`config.mk`:
```
export PLATFORM = asap7
export DESIGN_NAME = rot_column_scanner
export DESIGN_NICKNAME = d
export VERILOG_FILES = /design/src/rtl/rot_column_scanner.sv
export SDC_FILE = /design/constraint.sdc
export NUM_CORES = 1
export LEC_CHECK = 0
export BUFFER_PORTS_ARGS = -buffer_cell BUFx2_ASAP7_75t_R
export CAP_MARGIN = 10
export CORE_ASPECT_RATIO = 0.9
export CORE_MARGIN = 1
export CORE_UTILIZATION = 48
export CORNER = WC
export DETAILED_ROUTE_END_ITERATION = 16
export GPL_TIMING_DRIVEN = 1
export PLACE_DENSITY = 0.82
export SLEW_MARGIN = 20
export SYNTH_ARGS = -nofsm -noshare
export SYNTH_HDL_FRONTEND = slang
export SYNTH_SLANG_ARGS = --single-unit
```
`constraint.sdc`:
```
# times in ps, capacitances in fF
create_clock -name clk_in -period 940 [get_ports clk_in]
set_input_delay 141 -clock clk_in [delete_from_list [all_inputs] [get_ports clk_in]]
set_output_delay 141 -clock clk_in [all_outputs]
set_load 10 [all_outputs]
```
`src/rtl/rot_column_scanner.sv`:
```
// rot_column_scanner: turns a hall index pulse into angular slots and
// shifts two opposite frame-buffer columns out to the LED blade each slot.
//
// Ports:
//   clk_in, rst_in            clock, synchronous active-high reset
//   index_in                  once-per-rev index (rising edge = theta 0)
//   buffer_busy_in            frame buffer busy; fetch stalls while high
//   theta_read_out            buffer read address
//   columns_in, radii_in      arm 0/1 column data and radius tags
//   led_sclk_out              shift clock
//   led_data_out              serial data, bit0 arm 0, bit1 arm 1
//   led_latch_out             one-cycle latch strobe
//   radii_out                 radii of the latched columns
//   period_out                last revolution period in cycles
//   period_valid_out          period_out usable
//   overrun_out               sticky: slot start before latch done
// Optional macro ROT_SCANNER_PHASE_OFFSET_EN adds phase_offset_in,
// which is sampled at each index edge and added to the slot angle.
module rot_column_scanner #(
  parameter int ROTATIONAL_RES = 1024,
  parameter int DISPLAY_RADIUS = 32,
  parameter int DISPLAY_HEIGHT = 64,
  parameter int DATA_SIZE      = 1,
  parameter int READ_LATENCY   = 2,
  parameter int PERIOD_WIDTH   = 32,
  parameter int SCLK_DIV       = 2
) (
  input  logic clk_in,
  input  logic rst_in,
  input  logic index_in,
  input  logic buffer_busy_in,
`ifdef ROT_SCANNER_PHASE_OFFSET_EN
  input  logic [$clog2(ROTATIONAL_RES)-1:0] phase_offset_in,
`endif
  output logic [$clog2(ROTATIONAL_RES)-1:0] theta_read_out,
  input  logic [1:0][DISPLAY_HEIGHT*DATA_SIZE-1:0] columns_in,
  input  logic [1:0][$clog2(DISPLAY_RADIUS)-1:0] radii_in,
  output logic led_sclk_out,
  output logic [1:0] led_data_out,
  output logic led_latch_out,
  output logic [1:0][$clog2(DISPLAY_RADIUS)-1:0] radii_out,
  output logic [PERIOD_WIDTH-1:0] period_out,
  output logic period_valid_out,
  output logic overrun_out
);

  localparam int TW  = $clog2(ROTATIONAL_RES);
  localparam int RW  = $clog2(DISPLAY_RADIUS);
  localparam int CW  = DISPLAY_HEIGHT * DATA_SIZE;
  localparam int PW  = PERIOD_WIDTH;
  localparam int WCW = $clog2(READ_LATENCY + 2);
  localparam int DW  = $clog2(SCLK_DIV + 1);
  localparam int BW  = $clog2(CW + 1);

  localparam logic [PW-1:0]  CNT_MAX  = '1;
  localparam logic [WCW-1:0] WAIT_LD  = WCW'(READ_LATENCY);
  localparam logic [WCW-1:0] WAIT_ONE = WCW'(1);
  localparam logic [DW-1:0]  DIV_LAST = DW'(SCLK_DIV - 1);
  localparam logic [BW-1:0]  BIT_LAST = BW'(CW - 1);

  typedef enum logic [2:0] {
    IDLE,
    FETCH,
    WAIT_DATA,
    SHIFT,
    LATCH,
    HOLD
  } state_t;

  logic          index_q;
  logic          index_rise;
  logic [PW-1:0] counter;
  logic          seen_one;
  logic          sat;

  logic [PW-1:0] slot_len;
  logic [PW-1:0] slot_cnt;
  logic [TW-1:0] slot_theta;
  logic          wrap;
  logic          slot_start;

  state_t                  state;
  logic [WCW-1:0]          wait_cnt;
  logic [DW-1:0]           div_cnt;
  logic [BW-1:0]           bit_cnt;
  logic [CW-1:0]           sr0;
  logic [CW-1:0]           sr1;
  logic [CW-1:0]           nxt0;
  logic [CW-1:0]           nxt1;
  logic [1:0][RW-1:0]      rsr;
  logic                    pending;
  logic                    busy_state;

  assign index_rise = index_in & ~index_q;
  assign sat = (counter == CNT_MAX) && !index_rise;

  always_ff @(posedge clk_in) begin
    if (rst_in) begin
      index_q          <= 1'b0;
      counter          <= '0;
      period_out       <= '0;
      seen_one         <= 1'b0;
      period_valid_out <= 1'b0;
    end else begin
      index_q <= index_in;
      if (index_rise) begin
        period_out <= counter + 1'b1;
        counter    <= '0;
        seen_one   <= 1'b1;
        if (seen_one)
          period_valid_out <= 1'b1;
      end else if (counter == CNT_MAX) begin
        // stalled rotor: need two fresh edges
        period_valid_out <= 1'b0;
        seen_one         <= 1'b0;
      end else begin
        counter <= counter + 1'b1;
      end
    end
  end

  always_comb begin
    slot_len = period_out >> TW;
    if (slot_len == '0)
      slot_len = PW'(1);
  end

  assign wrap = period_valid_out &&
                (slot_cnt >= slot_len - 1'b1);
  assign slot_start = index_rise | wrap;

`ifdef ROT_SCANNER_PHASE_OFFSET_EN
  logic [TW-1:0] phase_q;
`endif

  always_ff @(posedge clk_in) begin
    if (rst_in) begin
      slot_cnt   <= '0;
      slot_theta <= '0;
`ifdef ROT_SCANNER_PHASE_OFFSET_EN
      phase_q    <= '0;
`endif
    end else if (index_rise) begin
      slot_cnt   <= '0;
      slot_theta <= '0;
`ifdef ROT_SCANNER_PHASE_OFFSET_EN
      phase_q    <= phase_offset_in;
`endif
    end else if (!period_valid_out) begin
      slot_cnt   <= '0;
      slot_theta <= '0;
    end else if (wrap) begin
      slot_cnt   <= '0;
      slot_theta <= slot_theta + 1'b1;
    end else begin
      slot_cnt <= slot_cnt + 1'b1;
    end
  end

`ifdef ROT_SCANNER_PHASE_OFFSET_EN
  assign theta_read_out = slot_theta + phase_q;
`else
  assign theta_read_out = slot_theta;
`endif

  assign nxt0 = sr0 << 1;
  assign nxt1 = sr1 << 1;
  assign busy_state = (state == FETCH) ||
                      (state == WAIT_DATA) ||
                      (state == SHIFT) ||
                      (state == LATCH);

  always_ff @(posedge clk_in) begin
    if (rst_in) begin
      state         <= IDLE;
      wait_cnt      <= '0;
      div_cnt       <= '0;
      bit_cnt       <= '0;
      sr0           <= '0;
      sr1           <= '0;
      rsr           <= '0;
      pending       <= 1'b0;
      led_sclk_out  <= 1'b0;
      led_data_out  <= '0;
      led_latch_out <= 1'b0;
      radii_out     <= '0;
      overrun_out   <= 1'b0;
    end else if (!period_valid_out || sat) begin
      state         <= IDLE;
      pending       <= 1'b0;
      led_sclk_out  <= 1'b0;
      led_data_out  <= '0;
      led_latch_out <= 1'b0;
    end else begin
      // a missed slot is flagged and folded into one refetch
      if (slot_start && busy_state) begin
        overrun_out <= 1'b1;
        pending     <= 1'b1;
      end
      unique case (state)
        IDLE: begin
          if (slot_start)
            state <= FETCH;
        end
        FETCH: begin
          if (!buffer_busy_in) begin
            state    <= WAIT_DATA;
            wait_cnt <= WAIT_LD;
          end
        end
        WAIT_DATA: begin
          if (wait_cnt <= WAIT_ONE) begin
            sr0          <= columns_in[0];
            sr1          <= columns_in[1];
            rsr          <= radii_in;
            led_data_out <= {columns_in[1][CW-1],
                             columns_in[0][CW-1]};
            led_sclk_out <= 1'b0;
            div_cnt      <= '0;
            bit_cnt      <= '0;
            state        <= SHIFT;
          end else begin
            wait_cnt <= wait_cnt - 1'b1;
          end
        end
        SHIFT: begin
          if (div_cnt == DIV_LAST) begin
            div_cnt <= '0;
            if (!led_sclk_out) begin
              led_sclk_out <= 1'b1;
            end else begin
              led_sclk_out <= 1'b0;
              if (bit_cnt == BIT_LAST) begin
                state         <= LATCH;
                led_latch_out <= 1'b1;
                led_data_out  <= '0;
                radii_out     <= rsr;
              end else begin
                bit_cnt      <= bit_cnt + 1'b1;
                sr0          <= nxt0;
                sr1          <= nxt1;
                led_data_out <= {nxt1[CW-1], nxt0[CW-1]};
              end
            end
          end else begin
            div_cnt <= div_cnt + 1'b1;
          end
        end
        LATCH: begin
          led_latch_out <= 1'b0;
          pending       <= 1'b0;
          if (pending || slot_start)
            state <= FETCH;
          else
            state <= HOLD;
        end
        HOLD: begin
          if (slot_start)
            state <= FETCH;
        end
        default: state <= IDLE;
      endcase
    end
  end

endmodule

```
==> impl_metrics.env, run 1 <==
export IMPL_outcome="finished clean"
export IMPL_port_buffers=199
export IMPL_drt_m2_wl_um=1480
export IMPL_vias=13700
export IMPL_clkLatencyLatePin_ps=121
export IMPL_combinationalPowerShare_pct=5.6
export IMPL_grt_max_degree=92
export IMPL_postRouteAntennaNets=0
export IMPL_number_of_global_route_vias_before_repair=13100
export IMPL_hold_violations=0
export IMPL_gp_routability_congestion=0.576
export IMPL_hold_depth=2
export IMPL_final_nets=1710
export IMPL_rows=72
export IMPL_first_iteration_detailed_routing_drc_count=377
export IMPL_cts_post_setup_buffers_inserted=0
export IMPL_fin_crit_sh_pct=97.9
export IMPL_layout_drive_gt1_share_pct=36.8
export IMPL_first_pass_iters=4
export IMPL_timing_max_cap_violations=0
export IMPL_sw_share_pct=21.2
export IMPL_viasPerCell=7.99
export IMPL_crit_path_capture_type="flip-flop"
export IMPL_track_usage_pct=9.02
export IMPL_cts_tree="done"
export IMPL_yosys_register_bits=275
export IMPL_die_w_um=23.7
export IMPL_postLayoutSetupSlackWorst_ps=20.2
export IMPL_power_total_mw=0.506
export IMPL_core_um2=421
export IMPL_post_route_non_filler_standard_cell_count=1720
export IMPL_slew_limit_headroom_pct=32.7
export IMPL_fin_setup_tns_ps=0
export IMPL_critical_path_required_ps=1043
export IMPL_start_kind="flip-flop"
export IMPL_reg2regPathDepth=12
export IMPL_htree_levels=1
export IMPL_boundaryPins=200
export IMPL_grt_overflow_total=0
export IMPL_cellLeakagePower_nw=3030
export IMPL_setup_violations=0
export IMPL_final_min_clock_period_ps=920
export IMPL_worst_ir_drop_vdd_v=0.00246
export IMPL_wl_per_cell_um=2.25
export IMPL_wl_m4_um=315
export IMPL_crit_type="flip-flop to flip-flop"
export IMPL_ys_types=33
export IMPL_worst_setup_hold_path_clk_slew_ps=23
export IMPL_wire_length_of_the_first_global_routing_pass_um=6280
export IMPL_clockRootBuffer="BUFx8_ASAP7_75t_R"
export IMPL_route_m3_wl_um=1900
export IMPL_share_seq_of_total_power_pct=54.4
export IMPL_p_per_cell_area_mw_per_mm2=2270
export IMPL_post_dp_cell_area_um2=214
export IMPL_full_die_area_um2=511
export IMPL_skew_ps=10.9
export IMPL_critPathMaxFanout=40
export IMPL_floorplan_die_height_um=21.6
export IMPL_antenna_cells=0
export IMPL_final_max_slew_viol_count=0
export IMPL_post_synth_cell_area_avg_um2=0.139
export IMPL_place_hpwl_um=2760
export IMPL_buffer_depth_of_the_longest_clock_path=3
export IMPL_cts_sinks=275
export IMPL_syn_area_um2=204
export IMPL_worst_pin_slew_ps=215
export IMPL_areaGrowthSynthToFinish_pct=9.24
export IMPL_placed_instances=1684
export IMPL_power_report_internal_total_mw=0.396
export IMPL_power_share_clock_pct=40.1
export IMPL_crit_arrival_ps=1023
export IMPL_fmaxAchievable_ghz=1.09
export IMPL_filler_cells=1952
export IMPL_ys_warn_count=1
export IMPL_min_path_type="input pin to flip-flop"
export IMPL_detailedPlace_worstSlack_ps=40.7
export IMPL_tritoncts_num_buffers=16
export IMPL_detail_route_wirelength_um=3880
export IMPL_synth_seq_area_share_pct=39.3
export IMPL_switching_power_mw=0.107
export IMPL_synth_cells=1468
export IMPL_setup_repair_after_global_routing_missed_its_margin="true"
export IMPL_drc_errors=0
export IMPL_finalCoreUtilization_pct=52.9
export IMPL_fin_worst_hold_slack_ps=60.7
export IMPL_fin_area_um2=223
export IMPL_initial_utilization_pct=48.4
==> registers in the layout, indices dropped and copies added (netlist names) <==
signal / cells
bit_cnt: 7
rsr: 10
led_data_out: 2
theta_read_out: 10
led_sclk_out: 1
sr0: 63
state: 3
slot_cnt: 32
seen_one: 1
sr1: 63
pending: 1
index_q: 1
period_out: 32
period_valid_out: 1
wait_cnt: 2
led_latch_out: 1
div_cnt: 2
counter: 32
overrun_out: 1
radii_out: 10
==> worst paths after layout <==
check | slack [ps] | from | to
worst max-delay path | 20 | counter[1]$_SDFFE_PP0N_ | sr1[24]$_SDFFE_PP0P_
worst min register to register | 78 | period_out[5]$_SDFFE_PP0P_ | period_out[5]$_SDFFE_PP0P_
worst min-delay path | 61 | index_in | index_q$_SDFF_PP0_
worst max register to register | 20 | counter[1]$_SDFFE_PP0N_ | sr1[24]$_SDFFE_PP0P_
==> kinds of logic (layout without fill, tap and decap cells) <==
family	count (synthesis)	after routing	synth area share, %
compound gates	472	472	30.4
xor+xnor	46	46	3.62
fa+ha+maj	1	1	0.0643
buf+inv	256	355	7.82
flops	275	275	39.3
other cells	1	10	0.0214
simple gates	417	417	18.8
==> worst max-delay path: stages (launching register included) <==
cell and delay, ps:
DFFHQNx1_ASAP7_75t_R 97, OR5x1_ASAP7_75t_R 92, OR5x1_ASAP7_75t_R 83, OR4x1_ASAP7_75t_R 68
OR5x1_ASAP7_75t_R 76, OR5x1_ASAP7_75t_R 71, OR4x1_ASAP7_75t_R 64, BUFx2_ASAP7_75t_R 64
OAI21x1_ASAP7_75t_R 49, OR3x1_ASAP7_75t_R 39, BUFx6f_ASAP7_75t_R 51, BUFx8_ASAP7_75t_R 77
AOI211x1_ASAP7_75t_R 50
==> cells in the mapped netlist <==
cell / instances / area, um^2
OR2x2_ASAP7_75t_R: 20 / 1.75
XNOR2x2_ASAP7_75t_R: 20 / 3.21
OA31x2_ASAP7_75t_R: 2 / 0.437
AO22x1_ASAP7_75t_R: 2 / 0.262
MAJx2_ASAP7_75t_R: 1 / 0.131
AND2x2_ASAP7_75t_R: 30 / 2.62
AOI221x1_ASAP7_75t_R: 1 / 0.204
DFFHQNx1_ASAP7_75t_R: 275 / 80.2
AOI211x1_ASAP7_75t_R: 133 / 23.3
XOR2x2_ASAP7_75t_R: 26 / 4.17
OR3x1_ASAP7_75t_R: 47 / 4.11
OA21x2_ASAP7_75t_R: 50 / 5.10
AO21x1_ASAP7_75t_R: 33 / 2.89
NOR3x1_ASAP7_75t_R: 3 / 0.481
AND4x1_ASAP7_75t_R: 21 / 2.14
NAND2x1_ASAP7_75t_R: 179 / 15.7
NOR2x1_ASAP7_75t_R: 28 / 2.45
OAI21x1_ASAP7_75t_R: 22 / 2.57
NAND3x1_ASAP7_75t_R: 9 / 1.44
OA33x2_ASAP7_75t_R: 4 / 0.583
AOI21x1_ASAP7_75t_R: 22 / 2.57
AO221x1_ASAP7_75t_R: 4 / 0.583
OR4x1_ASAP7_75t_R: 17 / 1.74
OA22x2_ASAP7_75t_R: 1 / 0.146
BUFx2_ASAP7_75t_R: 163 / 11.9
AO32x1_ASAP7_75t_R: 27 / 3.15
OR5x1_ASAP7_75t_R: 9 / 1.05
TIELOx1_ASAP7_75t_R: 1 / 0.0437
OA211x2_ASAP7_75t_R: 163 / 19.0
AND5x1_ASAP7_75t_R: 5 / 0.583
AND3x1_ASAP7_75t_R: 49 / 4.29
INVx1_ASAP7_75t_R: 93 / 4.07
OAI22x1_ASAP7_75t_R: 8 / 1.17
==> area by class of cell <==
type | instances | area [um^2] | area share (%)
Clock inverter | 4 | 0.569 | 0.255
Clock buffer | 22 | 6.14 | 2.76
Sequential cell | 275 | 80.2 | 36.0
Tie cell | 10 | 0.437 | 0.196
Multi-Input combinational cell | 936 | 108 | 48.4
Timing Repair Buffer | 236 | 19.4 | 8.71
Tap cell | 144 | 4.20 | 1.88
Inverter | 93 | 4.08 | 1.83
==> layer usage <==
| metal | track usage [%] | part of all wire (%) | up-vias |
|---|---|---|---|
| M4 | 2.25 | 8.1 | 165 |
| M2 | 20.8 | 38 | 7405 |
| M6 | 0 | 0 | 0 |
| M5 | 2.56 | 4.7 | 2 |
| M1 | - | - | 5427 |
| M3 | 18.4 | 49 | 737 |
| M7 | 0 | 0 | - |
==> cell usage in the layout, fill, tap and decap left out, types with 3 or more instances in the layout <==
cell,instances
AND4x1_ASAP7_75t_R,21
TIELOx1_ASAP7_75t_R,10
OR4x1_ASAP7_75t_R,17
OA211x2_ASAP7_75t_R,163
OAI21x1_ASAP7_75t_R,22
INVx1_ASAP7_75t_R,92
AND5x1_ASAP7_75t_R,5
BUFx6f_ASAP7_75t_R,4
BUFx12f_ASAP7_75t_R,4
OA33x2_ASAP7_75t_R,4
OA21x2_ASAP7_75t_R,50
BUFx3_ASAP7_75t_R,3
AOI211x1_ASAP7_75t_R,133
AND3x1_ASAP7_75t_R,49
NOR2x1_ASAP7_75t_R,28
DFFHQNx1_ASAP7_75t_R,275
BUFx16f_ASAP7_75t_R,16
XNOR2x2_ASAP7_75t_R,20
AO221x1_ASAP7_75t_R,4
OAI22x1_ASAP7_75t_R,8
XOR2x2_ASAP7_75t_R,26
AND2x2_ASAP7_75t_R,30
BUFx4f_ASAP7_75t_R,3
OR2x2_ASAP7_75t_R,20
BUFx10_ASAP7_75t_R,3
AOI21x1_ASAP7_75t_R,22
BUFx5_ASAP7_75t_R,4
OR3x1_ASAP7_75t_R,47
AO21x1_ASAP7_75t_R,33
BUFx8_ASAP7_75t_R,6
NAND3x1_ASAP7_75t_R,9
BUFx2_ASAP7_75t_R,214
AO32x1_ASAP7_75t_R,27
NAND2x1_ASAP7_75t_R,179
OR5x1_ASAP7_75t_R,9
NOR3x1_ASAP7_75t_R,3
==> power groups by stage <==
stage               clock network, mW  logic (mW)  registers [mW]
finish                          0.203      0.0283           0.275
global route                    0.212      0.0297           0.275
CTS                             0.205      0.0272           0.275
detailed placement                  0      0.0271           0.284
global placement                    0      0.0270           0.284
floorplan                           0      0.0165           0.284
==> timing repair <==
| action | 4_1_cts | 5_1_grt |
|---|---|---|
| gates resized for setup | 0 | 2 |
| hold buffers | 0 | 0 |
| endpoints found under the setup margin | 0 | 94 |
(Power assumes the default switching activity.)
==> run 2: changes to the inputs <==
--- a/config.mk
+++ b/config.mk
@@ -5,6 +5,7 @@
 export SDC_FILE = /design/constraint.sdc
 export NUM_CORES = 1
 export LEC_CHECK = 0
+export ABC_AREA = 1
 export BUFFER_PORTS_ARGS = -buffer_cell BUFx2_ASAP7_75t_R
 export CAP_MARGIN = 10
 export CORE_ASPECT_RATIO = 0.9
==> impl_metrics.env, run 2 <==
export IMPL_tritoncts_num_buffers=17
export IMPL_holdBufCountCts=0
export IMPL_syn_area_um2=230
export IMPL_ys_dominant_reg_cell="DFFHQNx1_ASAP7_75t_R"
export IMPL_initial_utilization_pct=48.7
export IMPL_postRouteAntennaNets=0
export IMPL_detailedPlace_worstSlack_ps=85.4
export IMPL_setup_worst_path_start="counter[0]$_SDFFE_PP0N_"
export IMPL_viasPerCell=7.23
export IMPL_worst_pin_slew_ps=214
export IMPL_rows=76
export IMPL_crit_path_capture_type="flip-flop"
export IMPL_yosys_register_bits=275
export IMPL_finalCoreUtilization_pct=52.5
export IMPL_start_kind="flip-flop"
export IMPL_vias=15500
export IMPL_cellLeakagePower_nw=3410
export IMPL_clkLatencyLatePin_ps=127
export IMPL_critPathMaxFanout=20
export IMPL_first_iteration_detailed_routing_drc_count=290
export IMPL_gr_usage_m3_pct=19.1
export IMPL_cts_sinks=275
export IMPL_port_buffers=199
export IMPL_fin_setup_tns_ps=0
export IMPL_drc_errors=0
export IMPL_timing_critical_path_cells="NOR2x2 > AND2x4 > NAND2x2 > NOR2x2 > NAND2x2 > NOR2x2 > AND2x4 > NAND2x2 > NOR2x2 > AND3x4 > NAND2x2 > NOR2x2 > AND2x4 > NAND3x2 > OAI21x1 > BUFx2 > NOR2x1 > BUFx2 > AND2x2 > OA21x2"
export IMPL_first_pass_iters=4
export IMPL_placed_instances=2109
export IMPL_drt_m2_wl_um=1610
export IMPL_crit_arrival_ps=962
export IMPL_synth_top_area_share_pct=34.9
export IMPL_post_dp_cell_area_um2=239
export IMPL_clockRootBuffer="BUFx8_ASAP7_75t_R"
export IMPL_gp_routability_congestion=0.545
export IMPL_worst_path_most_repeated_cell="NOR2x2_ASAP7_75t_R"
export IMPL_filler_cells=2243
export IMPL_cts_tree="done"
export IMPL_boundaryPins=200
export IMPL_ys_warn_count=1
export IMPL_place_hpwl_um=3230
export IMPL_wl_per_cell_um=2.01
export IMPL_cell_class_contributing_the_biggest_share_of_worst_path_delay="simple AND/OR/NAND/NOR gates"
export IMPL_areaGrowthSynthToFinish_pct=7.80
export IMPL_crit_type="flip-flop to flip-flop"
export IMPL_skew_ps=13.9
export IMPL_die_w_um=25.1
export IMPL_worst_ir_drop_vdd_v=0.00156
export IMPL_outcome="finished clean"
export IMPL_final_cell_mix="302 x AOI21x1_ASAP7_75t_R, 289 x INVx1_ASAP7_75t_R, 275 x DFFHQNx1_ASAP7_75t_R"
export IMPL_global_route_peak_usage_layer="M2"
export IMPL_power_total_mw=0.526
export IMPL_fin_worst_hold_slack_ps=48.1
export IMPL_setup_violations=0
export IMPL_full_die_area_um2=571
export IMPL_final_max_slew_viol_count=0
export IMPL_p_per_cell_area_mw_per_mm2=2120
export IMPL_slew_limit_headroom_pct=33.1
export IMPL_final_common_cell="AOI21x1_ASAP7_75t_R"
export IMPL_core_um2=472
export IMPL_post_synth_cell_area_avg_um2=0.124
export IMPL_cpMaxStageDelayCell="DFFHQNx1_ASAP7_75t_R"
export IMPL_synth_cells=1856
export IMPL_wl_m4_um=416
export IMPL_synth_seq_area_share_pct=34.9
export IMPL_yosysMostFrequentCell="AOI21x1_ASAP7_75t_R"
export IMPL_grt_overflow_total=0
export IMPL_detail_route_wirelength_um=4320
export IMPL_fin_crit_sh_pct=91.8
export IMPL_largest_registers="sr0: 63 flops, sr1: 63 flops"
export IMPL_yosys_top_cells_area="DFFHQNx1_ASAP7_75t_R 35%, AOI21x1_ASAP7_75t_R 15%, OAI21x1_ASAP7_75t_R 8.7%, AND3x1_ASAP7_75t_R 6.7%, INVx1_ASAP7_75t_R 5.6%"
export IMPL_hold_path_startpoint="columns_in[51]"
export IMPL_wire_length_of_the_first_global_routing_pass_um=7020
export IMPL_antenna_cells=0
export IMPL_grt_max_degree=129
export IMPL_grt_util_m2_pct=21.1
export IMPL_worst_setup_hold_path_clk_slew_ps=25
export IMPL_async_flop_share_pct=0
export IMPL_hold_violations=0
export IMPL_buffer_depth_of_the_longest_clock_path=3
export IMPL_synth_top_cells_by_count="302 x AOI21x1_ASAP7_75t_R, 292 x INVx1_ASAP7_75t_R, 275 x DFFHQNx1_ASAP7_75t_R"
export IMPL_postLayoutSetupSlackWorst_ps=77.5
export IMPL_final_min_clock_period_ps=863
export IMPL_fin_area_um2=248
export IMPL_worst_path_buf_inv=2
export IMPL_layout_drive_gt1_share_pct=23.6
export IMPL_ys_types=40
export IMPL_post_synth_top_area_cell="DFFHQNx1_ASAP7_75t_R"
export IMPL_track_usage_pct=9.17
export IMPL_cts_post_setup_buffers_inserted=0
export IMPL_rr_startpoint="counter[0]$_SDFFE_PP0N_"
export IMPL_cts_resized=0
export IMPL_timing_max_cap_violations=0
export IMPL_floorplan_die_height_um=22.8
export IMPL_setup_repair_after_global_routing_missed_its_margin="false"
export IMPL_final_nets=2124
export IMPL_post_route_non_filler_standard_cell_count=2145
export IMPL_route_m3_wl_um=2150
export IMPL_grt_m4_usage_pct=2.66
export IMPL_number_of_global_route_vias_before_repair=14800
export IMPL_slowest_delay_ps=105
export IMPL_critical_path_required_ps=1039
export IMPL_htree_levels=1
export IMPL_min_path_type="input pin to flip-flop"
export IMPL_fmaxAchievable_ghz=1.16
run 2: path summary, 6_finish.rpt:
| kind | endpoint | slack, ps | cells after the start |
|---|---|---|---|
| min reg2reg | overrun_out$_SDFFE_PP0P_ | 78 | 1 |
| max | rsr[1]$_SDFFE_PP0P_ | 77 | 20 |
| min | sr0[51]$_SDFFE_PP0P_ | 48 | 3 |
| max reg2reg | rsr[1]$_SDFFE_PP0P_ | 77 | 20 |
run 2: kinds of logic after synthesis:
family | count (synthesis) | share of synthesized area, %
AO/OA/AOI/OAI | 604 | 30.0
XOR/XNOR | 38 | 2.65
buffers and inverters | 444 | 12.1
flip-flops | 275 | 34.9
other | 1 | 0.0190
AND/OR/NAND/NOR | 494 | 20.4
run 2: tightest hold or removal path, delay by kind of cell:
| family | cells | cell delay (ps) |
|---|---|---|
| AOI/OAI and AO/OA | 2 | 30 |
| buffers and inverters | 1 | 25 |
run 2: layout make-up:
cell class | instances | area, um^2 | share of cell area (%)
multi-input cells | 1136 | 122 | 49.2
tie cells | 10 | 0.437 | 0.176
clock inverters | 5 | 0.510 | 0.206
inverters | 297 | 13.2 | 5.32
clock buffers | 25 | 6.71 | 2.70
well taps | 152 | 4.43 | 1.79
repair buffers | 245 | 20.5 | 8.28
flip-flops and latches | 275 | 80.2 | 32.3
run 2: routing by layer:
metal | part of all wire, % | vias up
M7 | 0 | -
M1 | - | 6282
M6 | 0 | 0
M5 | 3.2 | 0
M3 | 50 | 786
M2 | 37 | 8294
M4 | 9.6 | 138
run 2: power by group:
group | total, mW | internal (mW) | switching (mW) | leakage [nW]
clock network | 0.219 | 0.120 | 0.0989 | 153
logic | 0.0324 | 0.0120 | 0.0178 | 2560
registers | 0.275 | 0.274 | 0.000562 | 696
total | 0.526 | 0.406 | 0.117 | 3410
==> run 3: changes to the inputs <==
==> constraint.sdc (replaced) <==
# times in ps, capacitances in fF
create_clock -name clk_in -period 730 [get_ports clk_in]
set_input_delay 109.5 -clock clk_in [delete_from_list [all_inputs] [get_ports clk_in]]
set_output_delay 109.5 -clock clk_in [all_outputs]
set_load 10 [all_outputs]
==> impl_metrics.env, run 3 (synthesis gave the netlist of run 2 again) <==
export IMPL_outcome="finished clean"
export IMPL_worst_ir_drop_vdd_v=0.00139
export IMPL_worst_pin_slew_ps=246
export IMPL_final_max_slew_viol_count=0
export IMPL_critPathMaxFanout=23
export IMPL_drc_errors=0
export IMPL_slowest_delay_ps=92
export IMPL_postRouteAntennaNets=0
export IMPL_clockRootBuffer="BUFx8_ASAP7_75t_R"
export IMPL_layout_area_seq_um2=80.2
export IMPL_reg2reg_setup_slack_ps=6
export IMPL_die_w_um=25.1
export IMPL_core_um2=472
export IMPL_cellLeakagePower_nw=3750
export IMPL_post_dp_cell_area_um2=243
export IMPL_worst_path_buf_inv=3
export IMPL_boundaryPins=200
export IMPL_first_iteration_detailed_routing_drc_count=366
export IMPL_viasPerCell=7.19
export IMPL_route_m3_wl_um=2250
export IMPL_layout_drive_gt1_share_pct=27.3
export IMPL_fin_area_um2=257
export IMPL_timing_critical_path_cells="NOR2x2 > AND2x4 > NAND2x2 > NOR2x2 > NAND2x2 > NOR2x2 > AND2x4 > NAND2x2 > NOR2x2 > AND3x4 > NAND2x2 > NOR2x2 > AND2x4 > NAND3x2 > OAI21x1 > NOR2x2 > BUFx6f > BUFx12f > BUFx12f > OAI21x1 > AOI21x1"
export IMPL_timing_max_cap_violations=0
export IMPL_worst_setup_hold_path_clk_slew_ps=26
export IMPL_final_cell_mix="302 x AOI21x1_ASAP7_75t_R, 284 x INVx1_ASAP7_75t_R, 275 x DFFHQNx1_ASAP7_75t_R, 275 x BUFx2_ASAP7_75t_R, 174 x AND3x1_ASAP7_75t_R"
export IMPL_drt_m2_wl_um=1580
export IMPL_grt_max_degree=109
export IMPL_p_per_cell_area_mw_per_mm2=2590
export IMPL_fmaxAchievable_ghz=1.38
export IMPL_start_kind="flip-flop"
export IMPL_setup_violations=0
export IMPL_wire_length_of_the_first_global_routing_pass_um=7060
export IMPL_areaGrowthSynthToFinish_pct=11.9
export IMPL_place_hpwl_um=3240
export IMPL_final_common_cell="AOI21x1_ASAP7_75t_R"
export IMPL_r2r_end="sr0[39]$_SDFFE_PP0P_"
export IMPL_first_pass_iters=4
export IMPL_hold_violations=0
export IMPL_path_depth=21
export IMPL_cts_tree="done"
export IMPL_initial_utilization_pct=48.7
export IMPL_fin_setup_tns_ps=0
export IMPL_rr_startpoint="counter[1]$_SDFFE_PP0N_"
export IMPL_clkLatencyLatePin_ps=122
export IMPL_final_nets=2207
export IMPL_cts_sinks=275
export IMPL_track_usage_pct=9.19
export IMPL_detail_route_wirelength_um=4430
export IMPL_setup_worst_path_start="counter[1]$_SDFFE_PP0N_"
export IMPL_postLayoutSetupSlackWorst_ps=6.08
export IMPL_cpMaxStageDelayCell="DFFHQNx1_ASAP7_75t_R"
export IMPL_floorplan_die_height_um=22.8
export IMPL_tritoncts_num_buffers=17
export IMPL_antenna_cells=0
export IMPL_reg2regPathDepth=21
export IMPL_full_die_area_um2=571
export IMPL_min_path_type="input pin to flip-flop"
export IMPL_slew_limit_headroom_pct=23.2
export IMPL_final_min_clock_period_ps=724
export IMPL_buffer_depth_of_the_longest_clock_path=3
export IMPL_wl_m4_um=430
export IMPL_holdBufCountCts=0
export IMPL_critical_path_required_ps=823
export IMPL_worst_path_most_repeated_cell="NOR2x2_ASAP7_75t_R"
export IMPL_cell_class_contributing_the_biggest_share_of_worst_path_delay="simple AND/OR/NAND/NOR gates"
export IMPL_skew_ps=11.2
export IMPL_largest_registers="sr0: 63 flops, sr1: 63 flops"
export IMPL_crit_arrival_ps=817
export IMPL_rows=76
export IMPL_number_of_global_route_vias_before_repair=15200
export IMPL_wl_per_cell_um=1.99
export IMPL_setup_crit_end="sr0[39]$_SDFFE_PP0P_"
export IMPL_crit_type="flip-flop to flip-flop"
export IMPL_crit_path_capture_type="flip-flop"
export IMPL_fin_crit_sh_pct=99.2
export IMPL_setup_repair_after_global_routing_missed_its_margin="true"
export IMPL_gp_routability_congestion=0.546
export IMPL_port_buffers=199
export IMPL_multi_input_logic_area_um2=123
export IMPL_detailedPlace_worstSlack_ps=-7.47
export IMPL_vias=16000
export IMPL_htree_levels=1
export IMPL_grt_overflow_total=0
export IMPL_filler_cells=2236
## run 3: report_power, final
part | internal [mW] | switching [mW]
Combinational | 0.0160 | 0.0231
Clock | 0.147 | 0.125
Sequential | 0.353 | 0.000663
Total | 0.515 | 0.149
## run 3: area by class of cell
type	count	area share (%)
multi-input combinational	1136	47.6
sequential	275	31.1
timing repair buffer	328	11.5
inverter	297	5.15
clock buffer	24	2.49
tap	152	1.72
clock inverter	5	0.181
tie	10	0.170
## run 3: timing repair
action                                  CTS  global route
endpoints found under the setup margin   70           185
setup buffers                             0            36
pin swaps                                 0            32
resized for setup                         8            54
gates cloned                              0             6
## run 3: worst min-delay path by stage
stage / startpoint / endpoint / slack, ps / cells past startpoint
final: columns_in[17] / sr0[17]$_SDFFE_PP0P_ / 19 / 3
after detailed placement: overrun_out$_SDFFE_PP0P_ / overrun_out$_SDFFE_PP0P_ / 78 / 1
after floorplan: overrun_out$_SDFFE_PP0P_ / overrun_out$_SDFFE_PP0P_ / 75 / 1
after CTS: columns_in[120] / sr1[56]$_SDFFE_PP0P_ / 14 / 3
after global placement: overrun_out$_SDFFE_PP0P_ / overrun_out$_SDFFE_PP0P_ / 78 / 1
after global routing: columns_in[117] / sr1[53]$_SDFFE_PP0P_ / 12 / 3
## run 3: worst reg2reg max path, stage by stage (launching register included)
cell and delay [ps]:
DFFHQNx1_ASAP7_75t_R 92, NOR2x2_ASAP7_75t_R 28, AND2x4_ASAP7_75t_R 35, NAND2x2_ASAP7_75t_R 21, NOR2x2_ASAP7_75t_R 24, NAND2x2_ASAP7_75t_R 25
NOR2x2_ASAP7_75t_R 19, AND2x4_ASAP7_75t_R 34, NAND2x2_ASAP7_75t_R 20, NOR2x2_ASAP7_75t_R 19, AND3x4_ASAP7_75t_R 42, NAND2x2_ASAP7_75t_R 23
NOR2x2_ASAP7_75t_R 22, AND2x4_ASAP7_75t_R 36, NAND3x2_ASAP7_75t_R 19, OAI21x1_ASAP7_75t_R 38, NOR2x2_ASAP7_75t_R 44, BUFx6f_ASAP7_75t_R 38
BUFx12f_ASAP7_75t_R 29, BUFx12f_ASAP7_75t_R 37, OAI21x1_ASAP7_75t_R 28, AOI21x1_ASAP7_75t_R 24
## run 3: per-stage QoR
stage | util, % | instances | hold WS, ps | power, mW
after CTS | 52.9 | 2181 | 13.8 | 0.671
after floorplan | - | 1865 | 74.8 | 0.393
final | 54.5 | 2227 | 18.9 | 0.668
after detailed placement | 51.4 | 2152 | 78.2 | 0.407
after global routing | 54.5 | 2227 | 12.0 | 0.684
after global placement | 51.4 | 2152 | 77.7 | 0.407
## run 3: metal layers
metal | track usage (%) | vias up | part of all wire (%)
M7 | 0 | - | 0
M6 | 0 | 0 | 0
M5 | 1.97 | 0 | 3.7
M4 | 2.12 | 169 | 9.7
M3 | 19.3 | 837 | 51
M2 | 21.1 | 8568 | 36
M1 | - | 6445 | -
